<file path="src/rtl/hexdump_tx.sv">
// hexdump_tx: pops fifo bytes and streams them to uart_tx as lowercase hex text, CR LF per line
module hexdump_tx #(
  parameter int BYTES_PER_LINE = 16,
  parameter int IDLE_TIMEOUT = 1000000
) (
  input  logic       clk,
  input  logic       reset,
  input  logic       data_available,
  input  logic [7:0] read_data,
  output logic       read_strobe,
  input  logic       uart_ready,
  output logic [7:0] uart_data,
  output logic       uart_strobe,
  output logic       busy
);
  localparam int CW = $clog2(BYTES_PER_LINE + 1);
  localparam int IW = IDLE_TIMEOUT > 0 ? $clog2(IDLE_TIMEOUT + 1) : 1;
  typedef enum logic [2:0] {IDLE, HI, LO, SEP, CR, LF} state_t;
  state_t state, state_n;
  logic [CW-1:0] col, col_n;
  logic [IW-1:0] idle_cnt, idle_n;
  logic [7:0] data_q, data_n, uart_data_n;
  logic rd_hold, read_strobe_n, uart_strobe_n, send, pop, expire;
  function automatic logic [7:0] hex(input logic [3:0] n);
    return n < 4'd10 ? 8'h30 + {4'd0, n} : 8'h57 + {4'd0, n};
  endfunction
  assign busy = state != IDLE;
  // a live uart_strobe doubles as the holdoff, since uart_ready may lag the load by a cycle
  assign send = uart_ready && !uart_strobe;
  assign pop = state == IDLE && data_available && !rd_hold;
  assign expire = idle_cnt == IW'(IDLE_TIMEOUT - 1);
  always_comb begin
    state_n = state;
    col_n = col;
    idle_n = idle_cnt;
    data_n = data_q;
    uart_data_n = uart_data;
    read_strobe_n = 1'b0;
    uart_strobe_n = 1'b0;
    if (pop) begin
      read_strobe_n = 1'b1;
      data_n = read_data;
      idle_n = '0;
      state_n = HI;
    end else if (state == IDLE) begin
      if (col != '0 && IDLE_TIMEOUT != 0) begin
        idle_n = expire ? '0 : idle_cnt + 1'b1;
        state_n = expire ? CR : IDLE;
      end else
        idle_n = '0;
    end else if (send) begin
      uart_strobe_n = 1'b1;
      uart_data_n = state == HI ? hex(data_q[7:4]) :
                    state == LO ? hex(data_q[3:0]) :
                    state == SEP ? 8'h20 :
                    state == CR ? 8'h0d : 8'h0a;
      col_n = state == LO ? col + 1'b1 : state == LF ? '0 : col;
      state_n = state == HI ? LO :
                state == LO ? (col + 1'b1 == CW'(BYTES_PER_LINE) ? CR : SEP) :
                state == CR ? LF : IDLE;
    end
  end
  always_ff @(posedge clk) begin
    if (reset) begin
      state <= IDLE;
      col <= '0;
      idle_cnt <= '0;
      data_q <= '0;
      uart_data <= '0;
      read_strobe <= 1'b0;
      uart_strobe <= 1'b0;
      rd_hold <= 1'b0;
    end else begin
      state <= state_n;
      col <= col_n;
      idle_cnt <= idle_n;
      data_q <= data_n;
      uart_data <= uart_data_n;
      read_strobe <= read_strobe_n;
      uart_strobe <= uart_strobe_n;
      rd_hold <= read_strobe;
    end
  end
endmodule

</file>
<file path="config.mk">
export PLATFORM = asap7
export DESIGN_NAME = hexdump_tx
export DESIGN_NICKNAME = d
export VERILOG_FILES = /design/src/rtl/hexdump_tx.sv
export SDC_FILE = /design/constraint.sdc
export NUM_CORES = 1
export LEC_CHECK = 0
export BUFFER_PORTS_ARGS = -buffer_cell BUFx3_ASAP7_75t_R
export CAP_MARGIN = 25
export CORE_ASPECT_RATIO = 0.7
export CORE_MARGIN = 2
export CORE_UTILIZATION = 54
export CORNER = TC
export CTS_CLUSTER_SIZE = 8
export DETAILED_ROUTE_END_ITERATION = 12
export PLACE_DENSITY = 0.77
export SLEW_MARGIN = 20
export SYNTH_ARGS = -nofsm -noshare
export SYNTH_HDL_FRONTEND = slang
export SYNTH_SLANG_ARGS = --single-unit
export TNS_END_PERCENT = 30
</file>
<file path="constraint.sdc">
# times in ps, capacitances in fF
create_clock -name clk -period 425 [get_ports clk]
set_clock_uncertainty 15 [all_clocks]
set_input_delay 85 -clock clk [delete_from_list [all_inputs] [get_ports clk]]
set_output_delay 85 -clock clk [all_outputs]
set_load 1 [all_outputs]
</file>
<file path="asap7_excerpts/config.mk">
# From asap7/config.mk (excerpt)
# The design's config.mk overrides what is set with ?=.
export DONT_USE_CELLS          = *x1p*_ASAP7* *xp*_ASAP7*
export DONT_USE_CELLS          += SDF* ICG*
export IO_PLACER_H             ?= M4
export IO_PLACER_V             ?= M5
export PLACE_DENSITY ?= 0.60
export MIN_ROUTING_LAYER       ?= M2
export MIN_CLK_ROUTING_LAYER   ?= M4
export MAX_ROUTING_LAYER       ?= M7
</file>
<file path="asap7_excerpts/tech.lef">
# From asap7/lef/asap7_tech_1x_201209.lef (excerpt)
LAYER M2
  TYPE ROUTING ;
  DIRECTION HORIZONTAL ;
  WIDTH 0.018 ;
  PITCH 0.045 0.036 ;
END M2
LAYER M3
  TYPE ROUTING ;
  DIRECTION VERTICAL ;
  PITCH 0.036 ;
  WIDTH 0.018 ;
END M3
LAYER M4
  TYPE ROUTING ;
  DIRECTION HORIZONTAL ;
  PITCH 0.048 ;
  WIDTH 0.024 ;
END M4
LAYER M5
  TYPE ROUTING ;
  DIRECTION VERTICAL ;
  PITCH 0.048 ;
  WIDTH 0.024 ;
END M5
LAYER M6
  TYPE ROUTING ;
  DIRECTION HORIZONTAL ;
  PITCH 0.064 ;
  WIDTH 0.032 ;
END M6
LAYER M7
  TYPE ROUTING ;
  DIRECTION VERTICAL ;
  PITCH 0.064 ;
  WIDTH 0.032 ;
  TYPE ROUTING ;
  DIRECTION VERTICAL ;
END M7
# From asap7/lef/asap7sc7p5t_28_R_1x_220121a.lef (excerpt)
SITE asap7sc7p5t
  CLASS CORE ;
  SIZE 0.054 BY 0.270 ;
END asap7sc7p5t
</file>
<file path="asap7_excerpts/setRC.tcl">
# From asap7/setRC.tcl (excerpt)
# Resistance in kohm and capacitance in fF, per um of wire. Final timing uses extracted values instead.
set_layer_rc -layer M2 -resistance 4.62311E-02 -capacitance 1.84542E-01
set_layer_rc -layer M3 -resistance 3.63251E-02 -capacitance 1.53955E-01
set_layer_rc -layer M4 -resistance 2.03083E-02 -capacitance 1.89434E-01
set_layer_rc -layer M5 -resistance 1.93005E-02 -capacitance 1.71593E-01
set_layer_rc -layer M6 -resistance 1.18619E-02 -capacitance 1.76146E-01
set_layer_rc -layer M7 -resistance 1.25311E-02 -capacitance 1.47030E-01
set_wire_rc -signal -resistance 3.23151E-02 -capacitance 1.73323E-01
set_wire_rc -clock -resistance 5.13971E-02 -capacitance 1.44549E-01
</file>
<file path="asap7_excerpts/cells.lib">
/* Parts of the Liberty data used for synthesis and timing (excerpt, values as in the source). It
   holds, for a selection of cell families, the type with the most instances after synthesis. It
   also covers part of the worst setup path after synthesis. Delay tables are given for some arcs of
   that path. Of an arc's conditions, only those that set its delay on the path are kept. The other
   tables are samples, cut to their first index points. Units and nominal conditions, the same in
   each file, are given once. Other cells, attributes and tables are omitted. */
/* asap7/lib/NLDM/asap7sc7p5t_INVBUF_RVT_TT_nldm_220122.lib.gz */
library (asap7sc7p5t_INVBUF_RVT_TT_nldm_211120) {
  delay_model : table_lookup;
  capacitive_load_unit (1,ff);
  leakage_power_unit : "1pW";
  time_unit : "1ps";
  voltage_unit : "1V";
  nom_temperature : 25;
  nom_voltage : 0.7;
  operating_conditions (PVT_0P7V_25C) {
    process : 1;
    temperature : 25;
    voltage : 0.7;
  }
  lu_table_template (delay_template_7x7_x1) {
    variable_1 : input_net_transition;
    variable_2 : total_output_net_capacitance;
  }
  cell (BUFx6f_ASAP7_75t_R) {
    area : 0.1458;
    pin (Y) {
      direction : output;
      function : "A";
      max_capacitance : 184.32;
      timing () {
        related_pin : "A";
        timing_sense : positive_unate;
        timing_type : combinational;
        cell_fall (delay_template_7x7_x1) {
          index_1 ("5, 10, 20, 40, 80, 160, 320");
          index_2 ("2.88, 5.76, 11.52, 23.04, 46.08, 92.16, 184.32");
          values ( \
            "15.8558, 18.1043, 21.8641, 28.5753, 41.4033, 66.7055, 117.228", \
            "17.6858, 19.9362, 23.7036, 30.4251, 43.2495, 68.5685, 119.083", \
            "21.2604, 23.4789, 27.2467, 33.9522, 46.7578, 72.028, 122.543", \
            "27.2737, 29.6023, 33.501, 40.2615, 53.0502, 78.4474, 128.971", \
            "35.5785, 38.1133, 42.1747, 49.1103, 61.9839, 87.2891, 137.748", \
            "46.8189, 49.6562, 54.0969, 61.3466, 74.2953, 99.6163, 150.213", \
            "62.2754, 65.5446, 70.569, 78.3292, 91.6669, 116.761, 167" \
          );
        }
      }
    }
    pin (A) {
      direction : input;
      capacitance : 1.20287;
      rise_capacitance : 1.20169;
      fall_capacitance : 1.20287;
    }
  }
  cell (INVx1_ASAP7_75t_R) {
    area : 0.04374;
    leakage_power () {
      value : 51.1588;
    }
    pin (Y) {
      direction : output;
      function : "!A";
      max_capacitance : 46.08;
    }
    pin (A) {
      direction : input;
      capacitance : 0.619928;
      rise_capacitance : 0.619928;
      fall_capacitance : 0.619647;
    }
  }
}
/* asap7/lib/NLDM/asap7sc7p5t_SEQ_RVT_TT_nldm_220123.lib */
library (asap7sc7p5t_SEQ_RVT_TT_nldm_220123) {
  power_lut_template (passive_power_template_7x1) {
    variable_1 : input_transition_time;
  }
  cell (DFFHQNx1_ASAP7_75t_R) {
    area : 0.2916;
    leakage_power () {
      value : 229.737;
    }
    pin (QN) {
      direction : output;
      function : "IQN";
      max_capacitance : 46.08;
    }
    pin (CLK) {
      direction : input;
      capacitance : 0.474736;
      rise_capacitance : 0.474467;
      fall_capacitance : 0.474736;
      internal_power () {
        when : "(!D * !QN)";
        fall_power (passive_power_template_7x1) {
          index_1 ("5, 10, 20");
          values ( \
            "0.573837, 0.570405, 0.564506" \
          );
        }
      }
    }
    pin (D) {
      direction : input;
      capacitance : 0.558822;
      rise_capacitance : 0.558822;
      fall_capacitance : 0.555706;
    }
    ff (IQN,IQNN) {
      clocked_on : "CLK";
      next_state : "!D";
    }
  }
}
/* asap7/lib/NLDM/asap7sc7p5t_SIMPLE_RVT_TT_nldm_211120.lib.gz */
library (asap7sc7p5t_SIMPLE_RVT_TT_nldm_211120) {
  lu_table_template (delay_template_7x7_x1) {
    variable_1 : input_net_transition;
    variable_2 : total_output_net_capacitance;
  }
  cell (NOR2x1_ASAP7_75t_R) {
    area : 0.08748;
    leakage_power () {
      value : 82.0628;
    }
    pin (Y) {
      direction : output;
      function : "(!A * !B)";
      max_capacitance : 46.08;
    }
    pin (A) {
      direction : input;
      capacitance : 1.00136;
      rise_capacitance : 0.963743;
      fall_capacitance : 1.00136;
    }
    pin (B) {
      direction : input;
      capacitance : 1.01718;
      rise_capacitance : 1.01718;
      fall_capacitance : 1.01471;
    }
  }
  cell (OR4x1_ASAP7_75t_R) {
    area : 0.10206;
    pin (Y) {
      direction : output;
      function : "(A) + (B) + (C) + (D)";
      max_capacitance : 46.08;
      timing () {
        related_pin : "C";
        timing_sense : positive_unate;
        timing_type : combinational;
        cell_fall (delay_template_7x7_x1) {
          index_1 ("5, 10, 20, 40, 80, 160, 320");
          index_2 ("0.72, 1.44, 2.88, 5.76, 11.52, 23.04, 46.08");
          values ( \
            "35.9731, 40.037, 46.6531, 57.6871, 77.3839, 115.103, 189.812", \
            "37.0221, 41.0928, 47.6996, 58.7343, 78.4318, 116.153, 190.878", \
            "39.0437, 43.1296, 49.7185, 60.7637, 80.4681, 118.192, 192.902", \
            "42.902, 46.9748, 53.553, 64.5761, 84.3151, 121.999, 196.723", \
            "48.9047, 53.1594, 59.9944, 71.2785, 91.1183, 128.847, 203.599", \
            "57.799, 62.252, 69.3914, 80.9664, 101.113, 139.253, 214.079", \
            "72.4638, 77.395, 85.0351, 97.0847, 117.632, 155.857, 231.049" \
          );
        }
      }
    }
    pin (A) {
      direction : input;
      capacitance : 0.596175;
      rise_capacitance : 0.596175;
      fall_capacitance : 0.592498;
    }
    pin (B) {
      direction : input;
      capacitance : 0.551855;
      rise_capacitance : 0.541074;
      fall_capacitance : 0.551855;
    }
    pin (C) {
      direction : input;
      capacitance : 0.547777;
      rise_capacitance : 0.537029;
      fall_capacitance : 0.547777;
    }
    pin (D) {
      direction : input;
      capacitance : 0.567232;
      rise_capacitance : 0.554792;
      fall_capacitance : 0.567232;
    }
  }
  cell (XOR2x2_ASAP7_75t_R) {
    area : 0.16038;
    pin (Y) {
      direction : output;
      function : "(A * !B) + (!A * B)";
      max_capacitance : 92.16;
      timing () {
        related_pin : "B";
        timing_sense : negative_unate;
        timing_type : combinational;
        when : "A";
        cell_rise (delay_template_7x7_x1) {
          index_1 ("5, 10, 20, 40, 80, 160, 320");
          index_2 ("1.44, 2.88, 5.76, 11.52, 23.04, 46.08, 92.16");
          values ( \
            "32.5345, 36.3248, 42.84, 54.7157, 77.7193, 123.356, 214.509", \
            "34.2749, 38.0655, 44.5554, 56.4433, 79.4343, 125.095, 216.234", \
            "37.7394, 41.5295, 48.0387, 59.902, 82.9035, 128.555, 219.702", \
            "43.6157, 47.4716, 53.9766, 65.8144, 88.7999, 134.452, 225.6", \
            "52.0016, 55.7896, 62.2897, 74.1808, 97.1982, 142.854, 233.986", \
            "63.9462, 67.7605, 74.2719, 86.1931, 109.219, 154.952, 246.014", \
            "81.2097, 85.0174, 91.5746, 103.507, 126.559, 172.199, 263.328" \
          );
        }
      }
    }
    pin (A) {
      direction : input;
      capacitance : 0.920837;
      rise_capacitance : 0.839147;
      fall_capacitance : 0.920837;
    }
    pin (B) {
      direction : input;
      capacitance : 0.972031;
      rise_capacitance : 0.972031;
      fall_capacitance : 0.964337;
    }
  }
}
</file>
---- After elaboration in Yosys (flattened, before gate mapping) ----
Cells that the tools add are included.
word-level totals
  bits in registers ....................... 47
  output and inout bits ................... 11
operators by class
  add/sub/neg operators ................... 6
  magnitude comparators ................... 2
  equal/unequal tests ..................... 9
  mux-type cells .......................... 21
  bitwise operators ....................... 2
  reduce and logical (&&, ||, !) cells .... 17
operators with widths
  kind                                                                    number
  20-bit 2-to-1 mux                                                       2
  8-bit 2-to-1 mux                                                        4
  3-bit 2-to-1 mux                                                        9
  20-bit by 1-bit adder with 20-bit output (second input constant)        1
  20-bit equality test (second input constant)                            1
  7-bit by 4-bit adder with 8-bit output (first input constant)           2
  6-bit by 4-bit adder with 7-bit output (first input constant)           2
  5-bit 2-to-1 mux                                                        2
  4-bit less-than comparator (second input constant)                      2
  3-bit by 2-bit equality test with 1-bit output (second input constant)  2
  3-bit equality test (second input constant)                             2
  6-bit 2-to-1 mux                                                        1
  3-bit nonzero test                                                      2
  5-bit by 1-bit adder with 5-bit output (second input constant)          1
  5-bit equality test (second input constant)                             1
  5-bit nonzero test                                                      1
  2-bit AND reduction                                                     2
  4-bit AND reduction                                                     1
  2-bit nonzero test                                                      2
  3-bit by 1-bit equality test with 1-bit output (second input constant)  1
  1-bit logical AND                                                       3
  3-bit zero test                                                         1
  1-bit 2-to-1 mux                                                        3
  3-bit by 2-bit != test with 1-bit output (second input constant)        1
  other kinds (6)                                                         8

---- Depth between registers and ports, before layout ----
  depth after elaboration ................. 8
  depth in mapped cells ................... 8
  gate-level depth less buffers ........... 6

---- Worst setup path before layout ----
Ideal clock, no wire load.
  kind .................................... register to register
  from .................................... reg idle_cnt[3]
  to ...................................... reg idle_cnt[16]
  data arrival time ....................... 286.4 ps
  data required time ...................... 394.6 ps
  path slack .............................. 108.2 ps
  stages on the path, launching flop included .. 7
  path through ............................ DFFHQNx1 > OR5x1 > OR4x1 > BUFx6f > OR4x1 > XOR2x2 > AND2x4
between the ends
  longest elaborated chain between the ends .. 3
RTL lines
  what                                                                                     line    text
  from (decl)                                                                              21      logic [IW-1:0] idle_cnt, idle_n;
  from (signal assigned)                                                                   76      idle_cnt <= idle_n;
  20-bit by 1-bit adder with 20-bit output / 20-bit equality test (equally long branches)  47, 31
  20-bit 2-to-1 mux *                                                                      47      idle_n = expire ? '0 : idle_cnt + 1'b1;
  20-bit 2-to-1 mux *                                                                      46      if (col != '0 && IDLE_TIMEOUT != 0) begin
Every way passes the cells marked *; elsewhere a longest branch is shown, timed or not.
A chain may end at the register's enable or synchronous reset.

---- Worst setup path after layout ----
  from .................................... reg state[0]
  to ...................................... reg idle_cnt[16]
between the ends
  longest elaborated chain between the ends .. 4
RTL lines
  what                                 line    text
  from (decl)                          19      state_t state, state_n;
  from (signal assigned)               74      state <= state_n;
  3-bit zero test *                    30, 45
  1-bit logical AND (2 in series)      30      assign pop = state == IDLE && data_available && !rd_hold;
  2-bit OR reduction (no source line)  -
Marked as above.

---- Cells and area after synthesis, for the excerpt's cell types ----
cells by type
  cell type                      number  total area (um^2)
  DFFHQNx1                       46      13.414
  INVx1                          37      1.618
  NOR2x1                         20      1.750
  OR4x1                          8       0.816
  XOR2x2                         4       0.642
  BUFx6f                         2       0.292
  types not in the excerpt (31)  154     16.548
  total                          271     35.079

---- Slew, load and delay along the worst setup path after synthesis ----
Ideal clock, no wire load.
start of the path
  kind .................................... register to register
  launch clock arrival .................... 0.0 ps
arc by arc
  cell type  pins     edge in and out  input transition (ps)  fanout  load capacitance (fF)  cell delay (ps)
  DFFHQNx1   CLK->QN  rise->fall       0.0                    4       3.06                   58.0
  OR5x1      D->Y     fall->fall       36.1                   7       4.24                   68.1
  OR4x1      C->Y     fall->fall       40.3                   1       1.20                   45.7
  BUFx6f     A->Y     fall->fall       17.9                   8       6.23                   23.0
  OR4x1      C->Y     fall->fall       11.9                   1       0.96                   38.8
  XOR2x2     B->Y     fall->rise       16.2                   1       0.99                   35.2
  AND2x4     B->Y     rise->rise       11.0                   1       0.56                   17.6
at the end point
  data arrival time ....................... 286.4 ps
  data required time ...................... 394.6 ps
  path slack .............................. 108.2 ps

==> impl_metrics.toml <==
[status]
status = "finished clean"

[clock_network]
cts_max_level = 2
cts-root-buf = "BUFx2"
cts_hold_buf = 0
worstSkewPairLatency_ps = 58
numClockSinks = 46
numCtsBuffers = 5
cts_max_path_buffers = 2
clk_pin_slew_ps = 44
cts_tree = "built"
cts_setup_buffers = 0
post_cts_resized = 0

[synth]
synth_compound_area_share_pct = 19.53
synth.distinct_cells = 37
synth_most_common_cell = "DFFHQNx1"
ys_warn_count = 1
synth-simple-area-share_pct = 28.43
syn_inst = 271
synthFlopType = "DFFHQNx1"
synth_comb_area_leader = "simple AND/OR/NAND/NOR gates"
async_flop_share_pct = 0
synth_largest_area_cell = "DFFHQNx1"
yosysSeqAreaShare_pct = 38.24
synth_top_cell_area_share_pct = 38.24
netlist_area_um2 = 35.08
yosys-top-cells-count = "46 x DFFHQNx1, 37 x INVx1, 20 x NOR2x1, 20 x OR3x1, 17 x AND3x1"
syn_avg_cell_area_um2 = 0.1294
ys_ff_latch = 46
synthXorXnorAreaFrac_pct = 6.442
syn_nets = 283
synthAdderAreaFrac_pct = 0
yosys-top-cells-area = "DFFHQNx1 38%, NOR2x1 5.0%, OR3x1 5.0%"

[critical_path]
critPathLaunchType = "flop"
required_ps = 457
worstPathArrival_ps = 399
rr_worst_depth = 6
path_max_fanout = 15
path_class = "flop to flop"
cp-end-kind = "flop"

[floorplanning]
ioPinCount = 23
rows = 24
start_util_pct = 56.64
coreArea_um2 = 61.94
chipWidth_um = 13.63
die_h_um = 10.74
die_area_um2 = 146.5

[layout]
final_layout_size_suffix_gt1_share_pct = 29.01
area_delta_synth_final_pct = 9.977
final_nets = 304
area.sequential_um2 = 13.41
fill_cells = 325
multi_input_comb_area_um2 = 19.09
diodes = 0

[timing]
period_minus_slack_ps = 367.4
setup_tns_ps = 0
worst_pin_slew_ps = 96.44
drv_slew = 0
finalWorstSetupSlack_ps = 57.65
hold_viol_final = 0
max_freq_mhz = 2722
fin_crit_sh_pct = 86.44
rsz0062_at_grt = "no"
slew_headroom_pct = 69.86
setup_viol = 0

[drt]
wl_m3_um = 261
dr.pass1.iters = 4
postRouteWirelength_um = 630
wl_m4_um = 72
ant_nets = 0
route.detailed.drc = 0
wl_m2_um = 276
drtIter0Drc = 107
dr_total_vias = 2450
wire_per_inst_um = 1.848
vias_per_cell = 7.185

[grt]
grt_max_degree = 16
grt_pass1_vias = 2203
grt.overflow.total = 0
grt_pass1_wl_mm = 1.026
grtUsageTotal_pct = 5.393

[power]
cellPowerDensity_nw_per_um2 = 7936
total_power_uw = 306.1
p_leak_nw = 34.69
worst_ir_drop_vdd_mv = 3.211

[hold_path]
hp-class = "input port to flop"
holdPathStages = 2

[flow_run]
maxCapViolations = 0

[place]
dp_hpwl_um = 478.1
pre_cts_ws_ps = 68.47
gp_congestion = 0.5794
io_buffers = 21
flip-flops by register name, summed over array words and instances (netlist names):
register / cells
rd_hold: 1
idle_cnt: 20
uart_strobe: 1
data_q: 8
state: 3
read_strobe: 1
col: 5
uart_data: 7
critical path, cell delays in order, from the launching register on:
cell and delay, ps:
DFFHQNx1 89, AND3x2 48, INVx2 30, OR4x1 70
OR4x1 49, XOR2x2 36, AND2x4 18
power breakdown:
| group | leakage [nW] | switching, mW | internal, mW |
|---|---|---|---|
| logic | 23.3 | 0.0400 | 0.0352 |
| clock network | 1.20 | 0.0432 | 0.0386 |
| registers | 10.2 | 0.00751 | 0.142 |
| total | 34.7 | 0.0907 | 0.215 |
through the flow:
stage          util, %  cell area (um^2)  hold WS (ps)  instances
2_1_floorplan        -             35.08         38.07        271
3_3_place_gp     60.76             37.63         41.46        333
3_5_place_dp     60.76             37.63         41.92        333
4_1_cts          62.29             38.58         21.64        341
5_1_grt          62.29             38.58         19.56        341
6_report         62.29             38.58         22.46        341
path summary, 6_finish.rpt:
| path | from | end | slack (ps) |
|---|---|---|---|
| worst min-delay path | read_data[2] | data_q[2]$_SDFFE_PP0P_ | 22 |
| worst min register to register | read_strobe$_SDFF_PP0_ | rd_hold$_SDFF_PP0_ | 41 |
| worst max-delay path | state[0]$_SDFFE_PP0P_ | idle_cnt[16]$_SDFFE_PP0P_ | 58 |
| worst max register to register | state[0]$_SDFFE_PP0P_ | idle_cnt[16]$_SDFFE_PP0P_ | 58 |
kinds of logic after synthesis:
kind of cell    count (synthesis)
simple gates                  105
compound gates                 58
buf+inv                        47
flops                          46
xor+xnor                       14
other cells                     1
cell type report:
cell class,count,area share (%)
clock buffers,7,2.268
clock inverters,1,0.1890
inverters,38,4.346
multi-input cells,177,49.47
flip-flops and latches,46,34.77
well taps,48,3.628
tie cells,1,0.1134
repair buffers,23,5.215
metal layers:
metal / track usage, % / share of wire [%] / vias to the layer above
M1: - / - / 984
M2: 13.70 / 44 / 1292
M3: 8.890 / 41 / 151
M4: 2.333 / 11 / 23
M5: 1.488 / 3.2 / 0
M6: 0 / 0 / 0
M7: 0 / 0 / -
cells in the final DEF, fill, tap and decap left out:
cell type / synthesis / final
NAND2x1: 7 / 7
AND4x1: 3 / 3
OR4x1: 8 / 8
OA33x2: 1 / 1
AND5x1: 3 / 3
BUFx3: 1 / 23
AND3x2: 1 / 1
NOR2x2: 2 / 2
TIELOx1: 1 / 1
AO32x1: 2 / 2
AOI21x1: 6 / 6
INVx3: 0 / 1
NOR2x1: 20 / 20
OAI21x1: 5 / 5
AOI211x1: 3 / 3
AND2x4: 3 / 3
AO22x1: 8 / 8
OA21x2: 16 / 16
XNOR2x1: 1 / 1
OR2x2: 2 / 2
OR5x1: 7 / 7
AOI221x1: 1 / 1
XNOR2x2: 9 / 9
XOR2x2: 4 / 4
INVx1: 37 / 37
OAI22x1: 2 / 2
AO21x1: 8 / 8
OR4x2: 1 / 1
AO221x1: 3 / 3
AND2x2: 11 / 11
DFFHQNx1: 46 / 46
AND3x1: 17 / 17
OA211x2: 3 / 3
OR3x1: 20 / 20
BUFx2: 5 / 6
INVx2: 1 / 1
BUFx24: 0 / 1
(Power assumes the default switching activity.)
